===== src/rtl/gb_timer_pkg.sv =====
// Shared definitions for the DIV/TIMA/TMA/TAC timer: register offsets, TAC fields,
// TIMA state encoding and the TAC frequency to counter-bit mapping.
package gb_timer_pkg;

  localparam logic [1:0] OFS_DIV  = 2'd0;
  localparam logic [1:0] OFS_TIMA = 2'd1;
  localparam logic [1:0] OFS_TMA  = 2'd2;
  localparam logic [1:0] OFS_TAC  = 2'd3;

  localparam int TAC_W        = 3;
  localparam int TAC_EN_BIT   = 2;
  localparam int TAC_FREQ_LSB = 0;
  localparam int TAC_FREQ_MSB = 1;

  typedef enum logic [1:0] {RUN, OVF, RELD} tima_state_t;

  // Counter bit watched for each TAC frequency code; bits 7/1/3/5 when cnt_w is 14.
  function automatic int tap_index(input logic [1:0] freq, input int cnt_w);
    case (freq)
      2'b00:   tap_index = cnt_w - 7;
      2'b01:   tap_index = cnt_w - 13;
      2'b10:   tap_index = cnt_w - 11;
      default: tap_index = cnt_w - 9;
    endcase
  endfunction

endpackage


===== src/rtl/gb_timer_divider.sv =====
// Free-running system counter with DIV clear, tap mux and falling-edge tick detector.
// tick is combinational from registered state; GB_TIMER_STOP_EN adds a counter hold input.
module gb_timer_divider
  import gb_timer_pkg::*;
#(
  parameter int CNT_W = 14
) (
  input  logic             clk,
  input  logic             reset,
  input  logic             div_wr,
`ifdef GB_TIMER_STOP_EN
  input  logic             stop,
`endif
  input  logic [TAC_W-1:0] tac,
  output logic [7:0]       div_val,
  output logic             tick
);

  localparam int TAP0 = tap_index(2'd0, CNT_W);
  localparam int TAP1 = tap_index(2'd1, CNT_W);
  localparam int TAP2 = tap_index(2'd2, CNT_W);
  localparam int TAP3 = tap_index(2'd3, CNT_W);

  logic [CNT_W-1:0] cnt;
  logic [3:0]       taps;
  logic             sel;
  logic             sel_q;

  assign taps    = {cnt[TAP3], cnt[TAP2], cnt[TAP1], cnt[TAP0]};
  assign sel     = taps[tac[TAC_FREQ_MSB:TAC_FREQ_LSB]] & tac[TAC_EN_BIT];
  // DIV writes and TAC changes that drop sel produce a tick on purpose (DMG glitch behaviour).
  assign tick    = sel_q & ~sel;
  assign div_val = cnt[CNT_W-1 -: 8];

  always_ff @(posedge clk or posedge reset) begin
    if (reset) begin
      cnt   <= '0;
      sel_q <= 1'b0;
    end else begin
      sel_q <= sel;
      if (div_wr)
        cnt <= '0;
`ifdef GB_TIMER_STOP_EN
      else if (!stop)
        cnt <= cnt + 1'b1;
`else
      else
        cnt <= cnt + 1'b1;
`endif
    end
  end

endmodule


===== src/rtl/gb_timer_gen.sv =====
// DIV/TIMA/TMA/TAC timer on the CPU register bus: combinational reads, writes at the clk edge, no backpressure.
// TIMA overflow reads 00 for one cycle, then reloads TMA with irq_timer; GB_TIMER_STOP_EN adds stop_i.
module gb_timer_gen
  import gb_timer_pkg::*;
#(
  parameter logic [15:0] BASE_ADDR = 16'hFF04,
  parameter int          CNT_W     = 14,
  parameter int          IRQ_PULSE = 1
) (
  input  logic        clk,
  input  logic        reset,
  input  logic [7:0]  data_i,
  input  logic [15:0] addr,
  input  logic        wren,
  input  logic        irq_ack,
`ifdef GB_TIMER_STOP_EN
  input  logic        stop_i,
`endif
  output logic [7:0]  data_o,
  output logic        sel_o,
  output logic        irq_timer
);

  logic [15:0]      ofs;
  logic             wr_div, wr_tima, wr_tma, wr_tac;
  logic [7:0]       tima, tma;
  logic [TAC_W-1:0] tac;
  logic [7:0]       div_val;
  logic             tick;
  logic             irq_set;
  tima_state_t      state;

  // Subtracting the base keeps the window check correct for any BASE_ADDR alignment.
  assign ofs     = addr - BASE_ADDR;
  assign sel_o   = (ofs < 16'd4);
  assign wr_div  = wren & sel_o & (ofs[1:0] == OFS_DIV);
  assign wr_tima = wren & sel_o & (ofs[1:0] == OFS_TIMA);
  assign wr_tma  = wren & sel_o & (ofs[1:0] == OFS_TMA);
  assign wr_tac  = wren & sel_o & (ofs[1:0] == OFS_TAC);
  assign irq_set = (state == OVF) & ~wr_tima;

  gb_timer_divider #(
    .CNT_W (CNT_W)
  ) u_divider (
    .clk     (clk),
    .reset   (reset),
    .div_wr  (wr_div),
`ifdef GB_TIMER_STOP_EN
    .stop    (stop_i),
`endif
    .tac     (tac),
    .div_val (div_val),
    .tick    (tick)
  );

  always_ff @(posedge clk or posedge reset) begin
    if (reset) begin
      state     <= RUN;
      tima      <= 8'h00;
      tma       <= 8'h00;
      tac       <= '0;
      irq_timer <= 1'b0;
    end else begin
      if (wr_tma)
        tma <= data_i;
      if (wr_tac)
        tac <= data_i[TAC_W-1:0];

      case (state)
        RUN: begin
          if (wr_tima)
            tima <= data_i;
          else if (tick) begin
            if (tima == 8'hFF) begin
              tima  <= 8'h00;
              state <= OVF;
            end else
              tima <= tima + 8'd1;
          end
        end
        OVF: begin
          // A CPU write here cancels the reload and the interrupt.
          if (wr_tima) begin
            tima  <= data_i;
            state <= RUN;
          end else begin
            tima  <= tma;
            state <= RELD;
          end
        end
        RELD: begin
          if (wr_tma)
            tima <= data_i;
          state <= RUN;
        end
        default: state <= RUN;
      endcase

      if (IRQ_PULSE != 0)
        irq_timer <= irq_set;
      else
        irq_timer <= irq_set | (irq_timer & ~irq_ack);
    end
  end

  always_comb begin
    data_o = 8'hFF;
    if (sel_o) begin
      case (ofs[1:0])
        OFS_DIV:  data_o = div_val;
        OFS_TIMA: data_o = tima;
        OFS_TMA:  data_o = tma;
        default:  data_o = {5'b11111, tac};
      endcase
    end
  end

endmodule

===== config.mk =====
export PLATFORM = ihp-sg13g2
export DESIGN_NAME = gb_timer_gen
export DESIGN_NICKNAME = d
export VERILOG_FILES = /design/src/rtl/gb_timer_pkg.sv /design/src/rtl/gb_timer_divider.sv /design/src/rtl/gb_timer_gen.sv
export SDC_FILE = /design/constraint.sdc
export NUM_CORES = 1
export LEC_CHECK = 0
export BUFFER_PORTS_ARGS = -buffer_cell sg13g2_buf_2
export CAP_MARGIN = 10
export CORE_MARGIN = 20
export CORE_UTILIZATION = 60
export DETAILED_ROUTE_END_ITERATION = 12
export GPL_ROUTABILITY_DRIVEN = 0
export PLACE_DENSITY = 0.82
export SLEW_MARGIN = 25
export SYNTH_ARGS = -nofsm -noshare
export SYNTH_HDL_FRONTEND = slang
export SYNTH_SLANG_ARGS = --single-unit

===== constraint.sdc =====
create_clock -name clk -period 3.3 [get_ports clk]
set_clock_uncertainty 0.1 [all_clocks]
set_input_delay 0.165 -clock clk [delete_from_list [all_inputs] [get_ports clk]]
set_output_delay 0.165 -clock clk [all_outputs]
set_load 0.1 [all_outputs]

Word-level counts from Yosys, hierarchy flattened
Cells that the tools add are included.
{"block": "op_classes", "n_addsub": 3, "n_lt_le_gt_ge": 2, "n_eq_ne": 11, "mux": 16, "n_bitwise": 10, "reduce_logical": 5}
{"operator": "8-bit two-way mux", "n": 6}
{"operator": "8-bit one-hot mux with 3 select lines", "n": 2}
{"operator": "16-bit by 3-bit less-than comparator with 1-bit output, second input constant", "n": 1}
{"operator": "16-bit subtractor, second input constant", "n": 1}
{"operator": "14-bit by 1-bit adder with 14-bit output, second input constant", "n": 1}
{"operator": "14-bit two-way mux", "n": 1}
{"operator": "8-bit by 1-bit adder with 8-bit output, second input constant", "n": 1}
{"operator": "1-bit bitwise AND", "n": 8}
{"operator": "8-bit == test, second input constant", "n": 1}
{"operator": "2-bit two-way mux", "n": 4}
{"operator": "2-bit inequality test, second input constant", "n": 4}
{"operator": "2-bit == test, second input constant", "n": 3}
{"operator": "3-bit AND reduction", "n": 2}
{"operator": "2-bit by 1-bit == test with 1-bit output, second input constant", "n": 2}
{"operator": "2-bit logical NOT", "n": 2}
{"operator": "2-bit one-hot mux with 2 select lines", "n": 1}
{"operator": "2-bit by 3-bit less-than comparator with 1-bit output, second input constant", "n": 1}
{"operator": "3-bit inequality test, second input constant", "n": 1}
{"operator": "3-bit nonzero test", "n": 1}
{"operator": "1-bit binary-select mux with 2-bit select", "n": 1}
{"operator": "1-bit NOT", "n": 2}
{"operator": "1-bit two-way mux", "n": 1}
{"block": "word_totals", "register_bits": 37, "inputBits": 28, "elab_cells": 54}

Longest topological paths before layout
Gate-level depths: netlist of run 1.
{"block": "logic_depth", "ltp_word": 8, "ltp_mapped": 8, "ltp_nobuf": 6}

Hierarchy
Synthesis of run 1 repeated with hierarchy kept, for this count alone.
{"block": "unflattened", "cells_unflattened": 272, "area_unflattened_um2": 4348.9}
{"mod": "gb_timer_gen", "instances": 1, "cells_each": 188, "area_per_inst_um2": 2924.5, "seq_area_each_um2": 1077.8}
{"mod": "gb_timer_divider", "instances": 1, "cells_each": 84, "area_per_inst_um2": 1424.3, "seq_area_each_um2": 734.8}

Worst setup path before layout of run 1
Ideal clock, no wire load.
{"block": "synth_path", "path_kind": "input port to output port", "from": "in addr[14]", "to": "out data_o[3]", "arrival_ps": 1397, "required_time_ps": 3035, "slack_ps": 1638, "stages": 5, "path_cell_list": "nor2b_1 nand4_1 nor3_2 buf_2 o21ai_1"}
{"block": "synth_between", "elab_chain_cells": 3}
{"element": "start: declaration", "line": "gb_timer_gen.sv:13", "source": "input logic [15:0] addr,"}
{"element": "16-bit subtractor", "line": "gb_timer_gen.sv:34", "source": "assign ofs = addr - BASE_ADDR;"}
{"element": "16-bit by 3-bit less-than comparator with 1-bit output", "line": "gb_timer_gen.sv:35", "source": "assign sel_o = (ofs < 16'd4);"}
{"element": "net sel_o", "line": "gb_timer_gen.sv:20", "source": "output logic sel_o,"}
{"element": "8-bit two-way mux", "line": "gb_timer_gen.sv:108", "source": "if (sel_o) begin"}
{"element": "end: declaration", "line": "gb_timer_gen.sv:19", "source": "output logic [7:0] data_o,"}
The timed path passes the listed nets, and every way through them passes these cells.

Worst setup path in the final report of run 1
{"block": "layout_path", "from": "in addr[1]", "to": "reg tima[1]"}
{"block": "layout_between", "elab_chain_cells": 6}
{"element": "16-bit subtractor *", "line": "gb_timer_gen.sv:34"}
{"element": "16-bit by 3-bit less-than comparator with 1-bit output", "line": "gb_timer_gen.sv:35"}
{"element": "1-bit bitwise AND", "line": "gb_timer_gen.sv:37, gb_timer_gen.sv:38"}
{"element": "1-bit bitwise AND (on tied branches)", "line": "gb_timer_gen.sv:37, gb_timer_gen.sv:38"}
{"element": "3-bit inequality test (no source line) (tied with other cells)"}
{"element": "3-bit AND reduction (no source line) or 8-bit one-hot mux with 3 select lines (tied branches)"}
{"element": "end signal: assignment", "line": "gb_timer_gen.sv:72", "source": "tima <= data_i;"}
{"element": "end signal: assignment", "line": "gb_timer_gen.sv:78", "source": "tima <= tima + 8'd1;"}
{"element": "end signal: assignment", "line": "gb_timer_gen.sv:84", "source": "tima <= data_i;"}
{"element": "end: declaration", "line": "gb_timer_gen.sv:26", "source": "logic [7:0] tima, tma;"}
Mark *: on every way between the ends. The rest lies on a longest branch, timed or not.
A chain may end at the register's enable or synchronous reset.

==> results_dict.tcl, run 1 <==
set metrics [dict create \
    status "finished, final reports clean" \
    ios 38 \
    p_sw_share_pct 15.0 \
    ant_nets 0 \
    leakage_nw 151 \
    grt_pass1_vias 1926 \
    ys_types 31 \
    clock_path_buffers 2 \
    root_buffer "buf_4" \
    placed_area_um2 4380 \
    dr.pass1.iters 4 \
    syn_nets 262 \
    cp.required_ps 3300 \
    cts_sinks 37 \
    cp_slowest_stage_delay_ps 380 \
    path_cells "buf_2 > nand2b_1 > or2_1 > nor4_1 > buf_1 > buf_1 > o21ai_1 > a221oi_1 > mux2_1" \
    drt_wl_total_um 7180 \
    synthMostInstantiatedCell "dfrbpq_1" \
    clkTransAtPathRegs_ps 40 \
    crit_fanout 8 \
    worstMarginPinSlew_ps 565 \
    dieArea_um2 15000 \
    viasPerCell 6.30 \
    syn-cell-area_um2 4070 \
    placeableCoreArea_um2 6520 \
    post_cts_resized 0 \
    drive_above_1_share_pct 16.1 \
    fin_util_pct 69.4 \
    ys_top_cells_by_count "dfrbpq_1, nor2_1, mux2_1, o21ai_1, xor2_1" \
    relSlewSlack_pct 77.5 \
    port_buffers 36 \
    final_max_slew_viol_count 0 \
    antenna_found_initial 0 \
    rsz0062_at_grt "false" \
    drv_cap 0 \
    cts_tree "built" \
    seq_power_share_pct 71.9 \
    yosysWarnings 1 \
    crit_arrival_ps 1780 \
    start_util_pct 62.5 \
    wire_per_inst_um 25.2 \
    critPathKind "input port to register" \
    cts_buffers 9 \
    synth_top_area_cell "dfrbpq_1" \
    hold_class "input port to register" \
    power.density_nw_per_um2 197 \
    seqCellArea_um2 1810 \
    peakVddDrop_uv 1620 \
    internal_power_w 0.000758 \
    final.period_utilization_pct 53.9 \
    p_switching_w 0.000134 \
    die_h_um 122 \
    row_count 21 \
    finalSetupTns_ps 0 \
    power_frac_comb_pct 5.3 \
    max_freq_mhz 562 \
    areaGrowthSynthToFinish_pct 11.1 \
    synth_top_area_share_pct 44.5 \
    setup_violations 0 \
    start_kind "input port" \
    design_area_um2 4520 \
    drc_errors 0 \
    grt_max_degree 9 \
    track_usage_pct 7.11 \
    grt-ovfl-total 0 \
    htree_levels 3 \
    ys_seq_area_share_pct 44.5 \
    fill_cells 293 \
    worstSetupEndpointType "register" \
    fin_nets 312 \
    dp_hpwl_um 5630 \
    antenna_cells 0 \
    die_w_um 122 \
    cts_setup_buffers 0 \
    vias 1796 \
    grt_pass1_wl_um 11700 \
    period_minus_slack_ps 1780 \
    synth_area_per_cell_um2 17.4 \
    netlist_top_cells_area "dfrbpq_1, mux2_1, nor2_1, xor2_1, o21ai_1" \
    ys_ff_latch 37 \
    tapcell.inserted 0 \
    synthFlopType "dfrbpq_1" \
    crit_top_cell "buf_1" \
    drv_fanout 0 \
    final-hold-violation-count 0 \
    synthCells 234 \
    drtIter0Drc 112 \
    clk_latency_ps 220 \
    crit_slowest_cell "nor4_1" \
    rrSetupSlack_ps 1640 \
    multiInputGateArea_um2 2070 \
    cts_hold_buffers 0 \
    clockPowerShare_pct 22.8 \
]
-- final timing paths --
| kind | startpoint | to | depth (start not counted) |
|---|---|---|---|
| setup / recovery | addr[1] | tima[1] | 9 |
| hold / removal | data_i[3] | tma[3] | 2 |
| setup reg to reg | u_divider.cnt[7] | tima[5] | 6 |
| hold reg to reg | tac[2] | u_divider.sel_q | 1 |
| max in group asynchronous | reset | irq_timer | 4 |
| min in group asynchronous | reset | u_divider.cnt[12] | 2 |
-- power by group through the flow --
stage | clock network (W) | registers [W] | logic [W]
after floorplan | 0 | 0.000646 | 0.0000296
after CTS | 0.000209 | 0.000642 | 0.0000471
after global routing | 0.000229 | 0.000643 | 0.0000518
after detailed placement | 0 | 0.000649 | 0.0000469
final | 0.000203 | 0.000642 | 0.0000475
after global placement | 0 | 0.000649 | 0.0000459
-- final cells by class --
| class | count | share of cell area [%] |
|---|---|---|
| repair buffers | 52 | 9.79 |
| inverters | 9 | 1.08 |
| multi-input cells | 175 | 45.8 |
| clock inverters | 3 | 0.361 |
| clock buffers | 9 | 2.89 |
| flip-flops and latches | 37 | 40.1 |
-- placed cells by master, fill, tap and decap left out, drive strengths merged, types with 3 or more instances in the layout --
master	netlist	final
mux2	24	24
xnor2	7	7
nand2b	10	10
and2	6	6
or2	9	9
nor2b	8	8
inv	9	12
nor3	7	7
a221oi	7	7
dfrbpq	37	37
nand2	6	6
o21ai	19	19
mux4	4	4
nand3	5	5
and4	7	7
nor2	31	31
buf	13	61
nand4	3	3
xor2	12	12
-- per-stage QoR --
stage	hold WS (ps)	total power [W]	cells	setup WS, ps
after global placement	199	0.000695	273	1350
final	42.9	0.000892	285	1520
after floorplan	174	0.000675	234	1640
after CTS	32.4	0.000898	285	1550
after detailed placement	209	0.000696	273	1310
after global routing	21.8	0.000924	285	1380
-- per-layer routing --
layer / wire length (um) / vias to the layer above / global-route usage [%]
Metal5: 0 / - / 0
Metal4: 226 / 0 / 0
Metal3: 3570 / 35 / 12.4
Metal2: 3380 / 811 / 16.5
Metal1: - / 950 / -
-- critical path, delay by kind of cell --
| family | cells | cell delay (ps) |
|---|---|---|
| AO/OA/AOI/OAI | 2 | 230 |
| buffers and inverters | 3 | 540 |
| multiplexers | 1 | 120 |
| AND/OR/NAND/NOR | 3 | 730 |
-- cell families after synthesis --
kind of cell | after synthesis | share of synthesized area, %
and+or+nand+nor | 98 | 21.9
muxes | 28 | 14.4
AOI/OAI and AO/OA | 30 | 7.75
buffers and inverters | 22 | 4.59
DFF | 37 | 44.5
xor gates and xnor gates | 19 | 6.77
-- state kept, by name, summed over array words and instances (netlist names) --
register         count
tima                 8
state                2
u_divider.cnt       14
u_divider.sel_q      1
tma                  8
tac                  3
irq_timer            1
(Power assumes the default switching activity.)
==> inputs of run 2 (changes only) <==
--- a/config.mk
+++ b/config.mk
@@ -8,10 +8,10 @@
 export BUFFER_PORTS_ARGS = -buffer_cell sg13g2_buf_2
 export CAP_MARGIN = 10
 export CORE_MARGIN = 20
-export CORE_UTILIZATION = 60
+export CORE_UTILIZATION = 57
 export DETAILED_ROUTE_END_ITERATION = 12
 export GPL_ROUTABILITY_DRIVEN = 0
-export PLACE_DENSITY = 0.82
+export PLACE_DENSITY = 0.78
 export SLEW_MARGIN = 25
 export SYNTH_ARGS = -nofsm -noshare
 export SYNTH_HDL_FRONTEND = slang
==> constraint.sdc (replaced) <==
create_clock -name clk -period 1.8 [get_ports clk]
set_clock_uncertainty 0.1 [all_clocks]
set_input_delay 0.09 -clock clk [delete_from_list [all_inputs] [get_ports clk]]
set_output_delay 0.09 -clock clk [all_outputs]
set_load 0.1 [all_outputs]
==> run 2 against run 1 <==
  * Die area up 3.5%
  * Via count rose by 2.8%
  * Critical path depth down 3
  * Largest cell class unchanged
==> results_dict.tcl, run 2 (synthesis results as in run 1) <==
set metrics [dict create \
    status "finished, final reports clean" \
    clock_path_buffers 2 \
    die_h_um 125 \
    setup_ws_ps 332 \
    start_kind "register" \
    final-hold-violation-count 0 \
    rrSetupSlack_ps 330 \
    max_freq_mhz 681 \
    antenna_cells 0 \
    antenna_found_initial 0 \
    hold_class "input port to asynchronous set/reset pin" \
    grt_pass1_vias 1936 \
    crit_fanout 5 \
    grt-ovfl-total 0 \
    placeableCoreArea_um2 6670 \
    finalSetupTns_ps 0 \
    setup_violations 0 \
    worstSetupEndpointType "register" \
    period_minus_slack_ps 1470 \
    crit_arrival_ps 1470 \
    dp_hpwl_um 5670 \
    die_w_um 125 \
    fin_hold_ws_ps 83.5 \
    clk_latency_ps 230 \
    final.period_utilization_pct 81.6 \
    areaGrowthSynthToFinish_pct 15.6 \
    grt_max_degree 9 \
    rsz0062_at_grt "false" \
    largest_reg_flops 14 \
    pre_cts_ws_ps 286 \
    htree_levels 3 \
    final_cell_mix "dfrbpq_1, buf_2, nor2_1, mux2_1, buf_1" \
    final_common_cell "dfrbpq_1" \
    root_buffer "buf_4" \
    fin_util_pct 70.6 \
    wire_per_inst_um 24.4 \
    drv_cap 0 \
    ios 38 \
    worstMarginPinSlew_ps 278 \
    tapcell.inserted 0 \
    relSlewSlack_pct 88.9 \
    peakVddDrop_uv 2920 \
    port_buffers 36 \
    fin_nets 327 \
    row_count 21 \
    ant_nets 0 \
    grt_pass1_wl_um 11800 \
    track_usage_pct 6.88 \
    drv_fanout 0 \
    cts_buffers 9 \
    vias 1847 \
    start_util_pct 61.1 \
    cts_sinks 37 \
    top_regs "u_divider.cnt: 14 flops, tima: 8 flops, tma: 8 flops" \
    clkTransAtPathRegs_ps 40 \
    leakage_nw 148 \
    dr.pass1.iters 4 \
    critPathKind "register to register" \
    dieArea_um2 15500 \
    final_max_slew_viol_count 0 \
    power.density_nw_per_um2 350 \
    drt_wl_total_um 7330 \
    drive_above_1_share_pct 15.3 \
    cp.required_ps 1800 \
    drc_errors 0 \
    cts_tree "built" \
    drtIter0Drc 86 \
    largest_register "u_divider.cnt" \
    power_w 0.00165 \
    viasPerCell 6.16 \
]
[run 2: final cells by class]
class / count / area (um^2)
multi-input combinational: 175 / 2070
inverter: 9 / 49.0
fill: 317 / 1960
clock buffer: 9 / 131
timing repair buffer: 67 / 624
clock inverter: 3 / 16.3
sequential: 37 / 1810
[run 2: worst max-delay path, stage by stage, from the launching register on]
cell and delay (ps):
dfrbpq_1 240, and4_1 230, and4_1 250, and4_1 220, nand3_1 110, xor2_1 120
nor2_1 70
[run 2: report_power, final]
part / total (W) / switching, W / internal (W)
combinational: 0.0000972 / 0.0000401 / 0.0000571
sequential: 0.00118 / 0.0000222 / 0.00115
clock: 0.000374 / 0.000186 / 0.000188
total: 0.00165 / 0.000249 / 0.00140
[run 2: final timing paths]
| check | from | to | cells past startpoint |
|---|---|---|---|
| max | u_divider.cnt[1] | u_divider.cnt[13] | 6 |
| min | reset | u_divider.cnt[10] | 2 |
| max reg2reg | u_divider.cnt[1] | u_divider.cnt[13] | 6 |
| min reg2reg | tac[2] | u_divider.sel_q | 1 |
| max in group asynchronous | reset | tima[1] | 4 |
| min in group clk | wren | tac[1] | 3 |
[run 2: what timing repair did]
action                                 CTS  global route
setup buffers                            0             0
hold buffers                             8             0
gates resized for setup                  0             0
endpoints found under the hold margin   11             0
[run 2: stage by stage]
step / instances / instance area [um^2]
detailed placement: 280 / 4430
CTS: 300 / 4700
finish: 300 / 4700
global route: 300 / 4700
floorplan: 234 / 4070
global placement: 280 / 4430
[run 2: layer usage]
layer   track usage (%)  vias up  wire (um)
Metal1                -      981          -
Metal2             15.7      847       3580
Metal3             12.2       19       3650
Metal4                0        0         99
Metal5                0        -          0
